<file path="src/rtl/cache_refill_ctrl.sv">
// Cache line refill controller: optional dirty-victim writeback, then a word-by-word line refill.
// Moves data between the single-port cache data RAM and a word bus with a req/ack handshake.
//
// state     | meaning
// ----------+-------------------------------------------------------------
// IDLE      | waiting for a line miss or a forced sync
// WB_RD     | victim word address presented to the cache RAM
// WB_LD     | cache read data captured into the bus write data register
// WB_BUS    | victim word write on the bus, waiting for ack
// WB_DONE   | writeback_complete pulse; then refill or back to IDLE
// RF_BUS    | refill word read on the bus; the acked word goes into the cache
// RF_DONE   | line_refill pulse with the line-aligned refill address
module cache_refill_ctrl #(
   parameter  int LINE_WORDS = 8,
   parameter  int SEL_WIDTH  = 3,
   localparam int WIDX       = $clog2(LINE_WORDS),
   localparam int OFS        = WIDX + 2
) (
   input  logic                      clk,
   input  logic                      rst,
   input  logic                      line_miss,
   input  logic                      replace_dirty,
   input  logic                      force_sync,
   input  logic [31:0]               miss_addr,
   input  logic [31:0]               victim_pa,
   input  logic [SEL_WIDTH-1:0]      entry_replace_sel,
   output logic [31:0]               refill_pa,
   output logic                      line_refill,
   output logic                      writeback_complete,
   output logic                      busy,
   output logic [SEL_WIDTH+WIDX-1:0] cache_addr,
   output logic                      cache_we,
   output logic [31:0]               cache_wdata,
   input  logic [31:0]               cache_rdata,
   output logic                      bus_req,
   output logic                      bus_we,
   output logic [31:0]               bus_addr,
   output logic [31:0]               bus_wdata,
   input  logic [31:0]               bus_rdata,
   input  logic                      bus_ack
);

   typedef enum logic [2:0] {
      S_IDLE, S_WB_RD, S_WB_LD, S_WB_BUS, S_WB_DONE, S_RF_BUS, S_RF_DONE
   } state_t;

   state_t                r_state;
   state_t                w_next;
   logic [WIDX-1:0]       r_idx;
   logic [31:0]           r_miss_addr;
   logic [31:0]           r_victim_pa;
   logic [SEL_WIDTH-1:0]  r_sel;
   logic                  r_refill_pend;
   logic [31:0]           r_wdata;
   logic                  w_last;
   logic                  w_start;

   assign w_last  = (r_idx == WIDX'(LINE_WORDS - 1));
   assign w_start = line_miss | (force_sync & replace_dirty);

   always_ff @(posedge clk) begin
      if (rst) begin
         r_state <= S_IDLE;
      end else begin
         r_state <= w_next;
      end
   end

   always_comb begin
      w_next = r_state;
      case (r_state)
         S_IDLE: begin
            if (line_miss) begin
               w_next = replace_dirty ? S_WB_RD : S_RF_BUS;
            end else if (force_sync && replace_dirty) begin
               w_next = S_WB_RD;
            end
         end
         S_WB_RD:   w_next = S_WB_LD;
         S_WB_LD:   w_next = S_WB_BUS;
         S_WB_BUS: begin
            if (bus_ack) begin
               w_next = w_last ? S_WB_DONE : S_WB_RD;
            end
         end
         S_WB_DONE: w_next = r_refill_pend ? S_RF_BUS : S_IDLE;
         S_RF_BUS: begin
            if (bus_ack && w_last) begin
               w_next = S_RF_DONE;
            end
         end
         S_RF_DONE: w_next = S_IDLE;
         default:   w_next = S_IDLE;
      endcase
   end

   // Transaction fields are latched only in IDLE and govern the whole transfer.
   always_ff @(posedge clk) begin
      if (rst) begin
         r_idx         <= '0;
         r_miss_addr   <= '0;
         r_victim_pa   <= '0;
         r_sel         <= '0;
         r_refill_pend <= 1'b0;
         r_wdata       <= '0;
      end else begin
         case (r_state)
            S_IDLE: begin
               if (w_start) begin
                  r_miss_addr   <= miss_addr;
                  r_victim_pa   <= victim_pa;
                  r_sel         <= entry_replace_sel;
                  r_refill_pend <= line_miss;
                  r_idx         <= '0;
               end
            end
            S_WB_LD: r_wdata <= cache_rdata;
            S_WB_BUS: begin
               if (bus_ack) begin
                  r_idx <= r_idx + WIDX'(1);
               end
            end
            S_WB_DONE: r_idx <= '0;
            S_RF_BUS: begin
               if (bus_ack) begin
                  r_idx <= r_idx + WIDX'(1);
               end
            end
            default: ;
         endcase
      end
   end

   // Control outputs are gated by rst so a reset cycle never issues or acknowledges anything.
   always_comb begin
      bus_req            = 1'b0;
      bus_we             = 1'b0;
      bus_addr           = {r_victim_pa[31:OFS], r_idx, 2'b00};
      bus_wdata          = r_wdata;
      cache_addr         = {r_sel, r_idx};
      cache_we           = 1'b0;
      cache_wdata        = bus_rdata;
      line_refill        = 1'b0;
      writeback_complete = 1'b0;
      refill_pa          = '0;
      busy               = (r_state != S_IDLE) && !rst;
      case (r_state)
         S_WB_BUS: begin
            bus_req = !rst;
            bus_we  = 1'b1;
         end
         S_WB_DONE: writeback_complete = !rst;
         S_RF_BUS: begin
            bus_req  = !rst;
            bus_addr = {r_miss_addr[31:OFS], r_idx, 2'b00};
            cache_we = bus_ack && !rst;
         end
         S_RF_DONE: begin
            line_refill = !rst;
            if (!rst) begin
               refill_pa = {r_miss_addr[31:OFS], {OFS{1'b0}}};
            end
         end
         default: ;
      endcase
   end

endmodule
</file>
<file path="config.mk">
export PLATFORM = asap7
export DESIGN_NAME = cache_refill_ctrl
export DESIGN_NICKNAME = d
export VERILOG_FILES = /design/src/rtl/cache_refill_ctrl.sv
export SDC_FILE = /design/constraint.sdc
export NUM_CORES = 1
export LEC_CHECK = 0
export ABC_AREA = 1
export BUFFER_PORTS_ARGS = -buffer_cell BUFx4_ASAP7_75t_R
export CAP_MARGIN = 20
export CORE_ASPECT_RATIO = 0.5
export CORE_UTILIZATION = 48
export CORNER = BC
export DETAILED_ROUTE_END_ITERATION = 10
export PLACE_DENSITY = 0.83
export SLEW_MARGIN = 15
export SYNTH_ARGS = -nofsm -noshare
export SYNTH_HDL_FRONTEND = slang
export SYNTH_SLANG_ARGS = --single-unit
</file>
<file path="constraint.sdc">
# times in ps, capacitances in fF
create_clock -name clk -period 220 [get_ports clk]
set_input_delay 33 -clock clk [delete_from_list [all_inputs] [get_ports clk]]
set_output_delay 33 -clock clk [all_outputs]
set_load 1 [all_outputs]
</file>
==> results.py, run 1 <==
metrics = {
    "clocking": {
        "cts_sinks": 96,
        "clock_latency_ps": 49,
        "cts_buffers": 9,
        "htree_levels": 3,
        "cts_buffer_depth": 2,
        "cts-root-buf": "BUFx4",
        "clk_pin_slew_ps": 24,
        "cts_tree": "done",
    },
    "logic_synthesis": {
        "mappedNetlistArea_um2": 71.0,
        "yosys_warnings": 1,
        "seq_area_frac_synth_pct": 39.4,
        "yosysTopAreaCell": "DFFHQNx1",
        "synth-seq-cells": 96,
        "synth_top_area_share_pct": 39.4,
        "syn_area_per_cell_um2": 0.122,
        "synth_cells": 582,
        "synth_area_leaders": "DFFHQNx1, OA211x2, OA21x2",
        "ys_types": 24,
    },
    "cells_and_area": {
        "fillCellCount": 705,
        "multi_input_area_um2": 33.4,
        "seq_area_um2": 28.0,
        "diodes": 0,
        "drive_gt1_share_pct": 54.0,
        "syn2layout_area_growth_pct": 32.8,
        "nets": 876,
    },
    "run_status": {
        "status": "finished, violations left",
        "violations": "negative setup slack",
    },
    "power": {
        "power.share.clock_pct": 14.3,
        "power.leakage_nw": 65.8,
        "share_comb_of_total_power_pct": 49.7,
        "switching_share_pct": 34.0,
        "p_int_mw": 2.40,
        "switchingPower_mw": 1.24,
        "ir_drop_mv": 9.72,
        "p_per_area_nw_per_um2": 38500,
        "seq_power_share_pct": 36.0,
        "fin_total_pwr_mw": 3.64,
    },
    "critical_path": {
        "crit_chain": "BUFx6f -> AND4x2 -> BUFx6f -> AND2x2 -> BUFx4",
        "ff2ff_path_depth": 7,
        "timing.critical_path.to_type": "primary output",
        "arrival_ps": 205,
        "critPathSlowestCell": "DFFHQNx1",
        "cp_slowest_stage_delay_ps": 47,
        "start_kind": "register",
        "path_class": "register to primary output",
        "r2r_end": "r_miss_addr[22]",
        "path_common_cell": "BUFx6f",
        "rrSetupSlack_ps": 6,
        "rr_startpoint": "r_state[0]",
        "required_ps": 187,
        "crit_fanout": 7,
    },
    "timing": {
        "report.final.hold_viol_count": 0,
        "min_period_ps": 238,
        "fmax_ghz": 4.20,
        "worst_slew_pin_slew_ps": 131,
        "setup_viol": 55,
        "clock_skew_ps": 3.34,
        "finalCritPeriodShare_pct": 108,
        "max_slew_margin_pct": 59.0,
        "fin_tns_setup_ps": -693,
        "rsz0062_at_grt": "true",
        "slew_viol_final": 0,
        "finalWorstSetupSlack_ps": -18.1,
    },
    "global_routing": {
        "grt_remaining_overflow": 0,
        "grt_pass1_wl_mm": 2.40,
        "grt_use_total_pct": 9.11,
        "first_global_vias": 5208,
        "grt_start_max_net_pins": 68,
    },
    "floorplanning": {
        "io_pins": 277,
        "die_w_um": 19.2,
        "start_util_pct": 49.4,
        "num_rows": 31,
        "die-area_um2": 204,
        "core-area_um2": 144,
        "dieHeight_um": 10.6,
    },
    "min_path": {
        "holdPathStages": 2,
        "hp-class": "primary input to register",
        "hp-start": "cache_rdata[21]",
        "min_to": "bus_wdata[21]",
    },
    "route": {
        "m3RoutedLength_um": 754,
        "vias": 5451,
        "drt_iter0_markers": 133,
        "via_per_inst": 6.76,
        "ant_nets": 0,
        "drc": 0,
        "dr_wl_m4_um": 159,
        "firstDrtPassIters": 4,
        "drt-m2-wl_um": 549,
        "wire_per_inst_um": 1.99,
        "drt-total-wl_mm": 1.61,
    },
    "job": {
        "cap_violations": 0,
    },
    "placed_design": {
        "gp_congestion": 0.562,
        "hpwl_mm": 1.12,
        "place.port_buffers": 195,
    },
}
## cells by family after synthesis
kind of cell           share of synthesized area (%)
AO/OA/AOI/OAI                                   25.2
XOR/XNOR                                       0.226
buffers and inverters                           15.4
flip-flops                                      39.4
other                                         0.0616
AND/OR/NAND/NOR                                 19.7
## power groups by stage
stage	clock network, mW	registers [mW]	logic [mW]
after floorplan	0	1.32	1.33
after global placement	0	1.34	1.69
after detailed placement	0	1.34	1.71
after CTS	0.524	1.31	1.76
after global routing	0.544	1.32	1.89
final	0.520	1.31	1.81
## layer usage
layer / up-vias / share of wire [%] / GRT usage, %
M4: 212 / 9.9 / 4.11
M2: 2763 / 34 / 17.3
M5: 0 / 8.8 / 4.72
M1: 2134 / - / -
M7: - / 0 / 0
M6: 0 / 0 / 0
M3: 342 / 47 / 18.5
## layout make-up
class                           instances  area share (%)
Clock buffer                           12            2.15
Clock inverter                          4           0.896
Inverter                               80            3.77
Multi-Input combinational cell        321            35.4
Sequential cell                        96            29.7
Tap cell                               62            1.92
Tie cell                                7           0.324
Timing Repair Buffer                  224            25.8
## cell usage after synthesis
library cell,n
NAND2x2,2
BUFx3,8
AOI211x1,2
OAI21x1,7
AND2x2,31
AND4x1,1
INVx1,79
AOI21x1,9
NOR2x1,40
OA21x2,60
BUFx4f,3
NAND2x1,66
DFFHQNx1,96
AND3x4,1
BUFx12f,4
AND3x1,5
AO21x1,31
INVx2,1
BUFx2,65
NAND3x1,6
TIELOx1,1
BUFx6f,4
XNOR2x2,1
OA211x2,59
## cell usage in the layout (no fill, tap or decap)
cell type     synthesis  final
BUFx4                 0    184
DFFHQNx1             96     95
INVx1                79     76
NAND2x1              66     66
OA21x2               60     60
OA211x2              59     59
NOR2x1               40     39
AO21x1               31     31
BUFx6f                4     31
AND2x4                0     20
BUFx3                 8     12
AND2x2               31     11
AOI21x1               9      9
OAI21x1               7      7
TIELOx1               1      7
NAND3x1               6      6
INVx2                 1      4
AND3x1                5      4
BUFx4f                3      3
AND3x4                1      2
NAND2x2               2      2
AOI211x1              2      2
BUFx24                0      2
BUFx12f               4      2
AND4x2                0      1
NOR2x2                0      1
XNOR2x2               1      1
BUFx12                0      1
INVx5                 0      1
CKINVDCx5p33          0      1
CKINVDCx6p67          0      1
INVx3                 0      1
BUFx2                65      1
DFFHQNx2              0      1
## worst max path at each step
stage	startpoint	slack, ps	depth (start not counted)	endpoint
2_1_floorplan	r_state[2]	35	7	bus_addr[29]
3_3_place_gp	r_state[0]	25	6	bus_addr[22]
3_5_place_dp	r_state[2]	25	6	bus_addr[23]
4_1_cts	r_state[2]	-13	6	bus_addr[19]
5_1_grt	r_state[0]	-23	5	refill_pa[23]
6_report	r_state[0]	-18	5	refill_pa[23]
## flip-flops by register name, summed over array words and instances, names as in the netlist
| name | cells |
|---|---|
| r_state | 3 |
| r_miss_addr | 27 |
| r_idx | 3 |
| r_sel | 3 |
| bus_wdata | 32 |
| r_victim_pa | 27 |
| r_refill_pend | 1 |
## metrics by stage
stage	utilization, %	setup slack [ps]	std cells	area, um2	hold WS, ps
after detailed placement	60.7	25.1	776	87.2	46.4
after CTS	63.6	-13.4	799	91.4	4.81
after global placement	60.7	25.2	776	87.2	46.3
after global routing	65.7	-22.5	806	94.4	2.12
final	65.7	-18.1	806	94.4	6.20
after floorplan	-	35.2	588	71.3	44.1
## repair_timing
item | CTS | global route
hold endpoints to repair | 4 | 0
pin swaps | 2 | 7
setup buffers | 5 | 4
hold buffers | 1 | 0
gates resized for setup | 16 | 75
endpoints found under the setup margin | 57 | 59
gates cloned | 1 | 5
## critical path: cells and delay by family (launching register included)
| family | cells | cell delay (ps) |
|---|---|---|
| flops | 1 | 47 |
| simple gates | 2 | 53 |
| buf+inv | 3 | 51 |
No activity file was read; power rests on OpenSTA's default activity.
==> run 2: changes to the inputs <==
--- a/config.mk
+++ b/config.mk
@@ -13,6 +13,7 @@
 export CORNER = BC
 export DETAILED_ROUTE_END_ITERATION = 10
 export PLACE_DENSITY = 0.83
+export RECOVER_POWER = 25
 export SLEW_MARGIN = 15
 export SYNTH_ARGS = -nofsm -noshare
 export SYNTH_HDL_FRONTEND = slang
==> results.py, run 2 (synthesis results as in run 1) <==
metrics = {
    "placed_design": {
        "gp_congestion": 0.562,
        "place.port_buffers": 195,
        "numPlacedInstances": 776,
        "place_ws_ps": 25.1,
        "hpwl_mm": 1.12,
        "placed_cell_area_um2": 87.2,
    },
    "clocking": {
        "htree_levels": 3,
        "cts_sinks": 96,
        "cts_buffer_depth": 2,
        "clock_latency_ps": 49,
        "clk_pin_slew_ps": 24,
        "cts_tree": "done",
        "cts_buffers": 9,
        "cts-root-buf": "BUFx4",
    },
    "global_routing": {
        "first_global_vias": 5208,
        "grt_use_total_pct": 9.11,
        "grt_remaining_overflow": 0,
        "grt_pass1_wl_mm": 2.40,
        "grt_start_max_net_pins": 68,
    },
    "route": {
        "firstDrtPassIters": 4,
        "ant_nets": 0,
        "vias": 5455,
        "dr_wl_m4_um": 158,
        "wire_per_inst_um": 1.99,
        "via_per_inst": 6.77,
        "drt-total-wl_mm": 1.61,
        "drc": 0,
        "drt-m2-wl_um": 551,
        "drt_iter0_markers": 133,
        "m3RoutedLength_um": 753,
    },
    "floorplanning": {
        "io_pins": 277,
        "dieHeight_um": 10.6,
        "core-area_um2": 144,
        "die-area_um2": 204,
        "num_rows": 31,
        "start_util_pct": 49.4,
        "die_w_um": 19.2,
    },
    "timing": {
        "fmax_ghz": 4.20,
        "slew_viol_final": 0,
        "worst_slew_pin_slew_ps": 131,
        "setup_viol": 59,
        "rsz0062_at_grt": "true",
        "finalWorstSetupSlack_ps": -18.0,
        "report.final.hold_viol_count": 0,
        "clock_skew_ps": 3.32,
        "finalCritPeriodShare_pct": 108,
        "min_period_ps": 238,
        "max_slew_margin_pct": 59.1,
    },
    "cells_and_area": {
        "final_cell_mix": "BUFx4, DFFHQNx1, INVx1",
        "fin_util_pct": 65.6,
        "syn2layout_area_growth_pct": 32.7,
        "design_area_um2": 94.3,
        "final_common_cell": "BUFx4",
        "drive_gt1_share_pct": 53.9,
        "largest_reg_flops": 32,
        "diodes": 0,
        "layoutNonFillerInstCount": 806,
        "nets": 876,
    },
    "critical_path": {
        "arrival_ps": 205,
        "start_kind": "register",
        "path_class": "register to primary output",
        "rr_startpoint": "r_state[0]",
        "rrSetupSlack_ps": -2,
        "r2r_end": "r_miss_addr[22]",
        "timing.critical_path.to_type": "primary output",
        "endpoint": "refill_pa[23]",
        "ff2ff_path_depth": 7,
        "crit_fanout": 7,
        "crit_path_start": "r_state[0]",
        "required_ps": 187,
    },
    "power": {
        "power.leakage_nw": 65.7,
        "p_per_area_nw_per_um2": 38500,
        "ir_drop_mv": 9.72,
        "fin_total_pwr_mw": 3.63,
    },
    "run_status": {
        "violations": "negative setup slack",
        "status": "finished, violations left",
    },
    "job": {
        "cap_violations": 0,
    },
    "min_path": {
        "hp-class": "primary input to register",
    },
}
==> run 2: cell types whose count changed in the layout (fill, tap and decap cells not counted) <==
cell     change
NAND2x2      -1
NAND2x1      +1
==> run 2: area by class of cell <==
class / count / area (um2)
fillers: 705 / 49.4
multi-input cells: 321 / 33.4
flip-flops and latches: 96 / 28.0
repair buffers: 224 / 24.4
inverters: 80 / 3.56
clock buffers: 12 / 2.03
well taps: 62 / 1.81
clock inverters: 4 / 0.846
tie cells: 7 / 0.306
==> run 2: worst min path at each step <==
stage	startpoint	endpoint	slack (ps)	cells after the start
after floorplan	cache_rdata[0]	bus_wdata[0]	44	1
after global placement	r_sel[0]	r_sel[0]	46	2
after detailed placement	r_sel[0]	r_sel[0]	46	2
after CTS	cache_rdata[13]	bus_wdata[13]	5	2
after global routing	cache_rdata[21]	bus_wdata[21]	2	2
final	cache_rdata[21]	bus_wdata[21]	6	2
==> run 2: worst max-delay path: stages (launching register included) <==
cell	delay [ps]
DFFHQNx1	47
BUFx6f	16
AND4x2	36
BUFx6f	19
AND2x2	16
BUFx4	17
==> run 2: power by group <==
| part | switching, mW | internal (mW) | total, mW |
|---|---|---|---|
| clock | 0.254 | 0.266 | 0.520 |
| combinational | 0.815 | 0.988 | 1.80 |
| sequential | 0.164 | 1.15 | 1.31 |
==> run 2: metrics by stage <==
step / hold slack [ps] / TNS (ps)
global route: 2.12 / -1025
finish: 6.21 / -697
detailed placement: 46.4 / 0
CTS: 4.81 / -583
floorplan: 44.1 / 0
global placement: 46.3 / 0
==> run 2: per-layer routing <==
layer	up-vias	GRT usage, %	share of wire, %
M1	2134	-	-
M2	2768	17.3	34
M3	341	18.5	47
M4	212	4.11	9.8
M5	0	4.72	8.8
M6	0	0	0
M7	-	0	0
==> run 2: repair_timing <==
item,4_1_cts,5_1_grt
gates cloned,1,5
hold buffers,1,0
hold endpoints to repair,4,0
setup buffers,5,4
endpoints found under the setup margin,57,59
gates resized for setup,16,75
pin swaps,2,7
==> run 3: changes to the inputs <==
--- a/config.mk
+++ b/config.mk
@@ -5,14 +5,13 @@
 export SDC_FILE = /design/constraint.sdc
 export NUM_CORES = 1
 export LEC_CHECK = 0
-export ABC_AREA = 1
 export BUFFER_PORTS_ARGS = -buffer_cell BUFx4_ASAP7_75t_R
 export CAP_MARGIN = 20
 export CORE_ASPECT_RATIO = 0.5
-export CORE_UTILIZATION = 48
+export CORE_UTILIZATION = 51
 export CORNER = BC
 export DETAILED_ROUTE_END_ITERATION = 10
-export PLACE_DENSITY = 0.83
+export PLACE_DENSITY = 0.88
 export RECOVER_POWER = 25
 export SLEW_MARGIN = 15
 export SYNTH_ARGS = -nofsm -noshare
==> constraint.sdc (replaced) <==
# times in ps, capacitances in fF
create_clock -name clk -period 290 [get_ports clk]
set_input_delay 43.5 -clock clk [delete_from_list [all_inputs] [get_ports clk]]
set_output_delay 43.5 -clock clk [all_outputs]
set_load 1 [all_outputs]
==> results.py, run 3 <==
metrics = {
    "timing": {
        "worst_slew_pin_slew_ps": 107,
        "holdWs_ps": 7.67,
        "report.final.hold_viol_count": 0,
        "min_period_ps": 279,
        "rsz0062_at_grt": "false",
        "setup_viol": 0,
        "fin_tns_setup_ps": 0,
        "max_slew_margin_pct": 66.5,
        "finalCritPeriodShare_pct": 96.1,
        "fmax_ghz": 3.59,
        "slew_viol_final": 0,
        "clock_skew_ps": 3.31,
    },
    "route": {
        "dr_wl_m4_um": 123,
        "drc": 0,
        "firstDrtPassIters": 3,
        "m3RoutedLength_um": 710,
        "wire_per_inst_um": 2.06,
        "drt-m2-wl_um": 559,
        "ant_nets": 0,
        "drt_iter0_markers": 106,
        "drt-total-wl_mm": 1.53,
        "vias": 5256,
        "dr.max_layer_used": "M5",
        "via_per_inst": 7.09,
    },
    "power": {
        "p_per_area_nw_per_um2": 31400,
        "p_int_mw": 1.77,
        "seq_power_share_pct": 39.5,
        "switching_share_pct": 35.2,
        "power.share.clock_pct": 12.3,
        "switchingPower_uw": 962,
        "ir_drop_mv": 11.8,
        "power.leakage_nw": 55.9,
        "share_comb_of_total_power_pct": 48.2,
    },
    "floorplanning": {
        "io_pins": 277,
        "die-area_um2": 187,
        "dieHeight_um": 10.2,
        "num_rows": 29,
        "die_w_um": 18.3,
        "start_util_pct": 53.4,
        "core-area_um2": 128,
    },
    "clocking": {
        "clock_latency_ps": 49,
        "htree_levels": 3,
        "clk_pin_slew_ps": 23,
        "cts_buffer_depth": 2,
        "hold_buffers": 0,
        "cts_sinks": 96,
        "cts_tree": "done",
        "cts_buffers": 9,
        "cts-root-buf": "BUFx4",
    },
    "cells_and_area": {
        "multi_input_area_um2": 31.2,
        "final_cell_mix": "BUFx4, DFFHQNx1, OA211x2",
        "drive_gt1_share_pct": 49.3,
        "syn2layout_area_growth_pct": 27.6,
        "fillCellCount": 638,
        "final_common_cell": "BUFx4",
        "nets": 815,
        "largest_reg_flops": 32,
        "diodes": 0,
        "fin_util_pct": 68.1,
        "seq_area_um2": 28.0,
    },
    "min_path": {
        "hp-class": "primary input to register",
    },
    "placed_design": {
        "place.port_buffers": 195,
        "gp_congestion": 0.548,
        "hpwl_mm": 1.13,
    },
    "logic_synthesis": {
        "yosys_warnings": 1,
        "synth-seq-cells": 96,
        "yosysTopAreaCell": "DFFHQNx1",
        "synth_top_area_share_pct": 41.1,
        "synth_most_common_cell": "DFFHQNx1",
        "ys_types": 31,
        "synth_async_sr_flop_share_pct": 0,
        "synth_ff_type": "DFFHQNx1",
        "seq_area_frac_synth_pct": 41.1,
        "mappedNetlistArea_um2": 68.1,
        "synth_area_leaders": "DFFHQNx1, OA211x2, NAND2x1",
        "synth_cells": 538,
        "synth_common_cells": "DFFHQNx1, OA211x2, NAND2x1",
        "syn_area_per_cell_um2": 0.127,
    },
    "critical_path": {
        "critical_path_buf_inv_count": 4,
        "critPathTopFamily": "buffers and inverters",
        "required_ps": 247,
        "crit_fanout": 14,
        "start_kind": "register",
        "arrival_ps": 235,
        "cp_slowest_stage_delay_ps": 62,
        "critPathSlowestCell": "DFFHQNx1",
        "timing.critical_path.to_type": "primary output",
        "path_class": "register to primary output",
        "path_common_cell": "INVx1",
        "crit_chain": "INVx1 -> OR4x1 -> BUFx3 -> INVx1 -> BUFx4",
    },
    "global_routing": {
        "first_global_vias": 5001,
        "grt_remaining_overflow": 0,
        "grt_start_max_net_pins": 81,
        "grt_pass1_wl_mm": 2.42,
        "grt_use_total_pct": 10.0,
    },
    "job": {
        "cap_violations": 0,
    },
    "run_status": {
        "status": "complete, no violations",
    },
}
-- run 3: changes by cell type in the layout (fill, tap and decap cells not counted), moves of 21 or more --
cell and delta:
OA21x2 -58, OA211x2 +34, BUFx6f -28, INVx1 -28, AND3x1 +27, AO21x1 -24
NAND2x1 +21
-- run 3: path summary, 6_finish.rpt --
check        startpoint              end  slack, ps  cells after the start
max reg2reg  r_state[1]  r_victim_pa[27]         71                      5
max          r_state[0]      line_refill         11                      5
min                 rst         r_idx[0]          8                      2
min reg2reg    r_idx[0]         r_idx[0]         52                      1
-- run 3: cell families (layout without fill, tap and decap cells) --
family                 count (synthesis)  count (layout)  share of synthesized area (%)
other                                  1               7                         0.0642
AND/OR/NAND/NOR                      165             165                           21.6
XOR/XNOR                               1               1                          0.235
AO/OA/AOI/OAI                        140             140                           23.9
flip-flops                            96              96                           41.1
buffers and inverters                135             274                           13.0
-- run 3: area by class of cell --
cell class / count / share of cell area [%]
Multi-Input combinational cell: 306 / 35.9
Sequential cell: 96 / 32.2
Timing Repair Buffer: 210 / 24.6
Inverter: 48 / 2.41
Tap cell: 58 / 1.95
Clock buffer: 11 / 1.69
Clock inverter: 5 / 0.855
Tie cell: 7 / 0.352
-- run 3: per-stage QoR --
step / total power, mW / std cells / setup WS [ps] / instance area, um2
after floorplan: 2.04 / 544 / 89.4 / 68.4
after global placement: 2.39 / 725 / 59.2 / 84.7
after detailed placement: 2.41 / 725 / 57.5 / 84.7
after CTS: 2.73 / 741 / 1.16 / 86.9
after global routing: 2.82 / 741 / 1.65 / 87.0
final: 2.73 / 741 / 11.2 / 87.0
-- run 3: power groups by stage --
stage / clock (mW) / sequential [mW] / combinational (mW)
floorplan: 0 / 1.06 / 0.984
detailed placement: 0 / 1.10 / 1.31
global route: 0.351 / 1.09 / 1.37
CTS: 0.339 / 1.08 / 1.32
finish: 0.337 / 1.08 / 1.31
global placement: 0 / 1.10 / 1.30
-- run 3: repair_timing --
item / in CTS / in global routing
endpoints found under the setup margin: 0 / 28
gates resized for setup: 0 / 2
setup buffers: 0 / 0
-- run 3: routing by layer --
metal | GRT usage, % | vias up
M6 | 0 | 0
M3 | 19.6 | 374
M2 | 21.1 | 2647
M7 | 0 | -
M5 | 4.75 | 0
M4 | 3.52 | 194
M1 | - | 2041
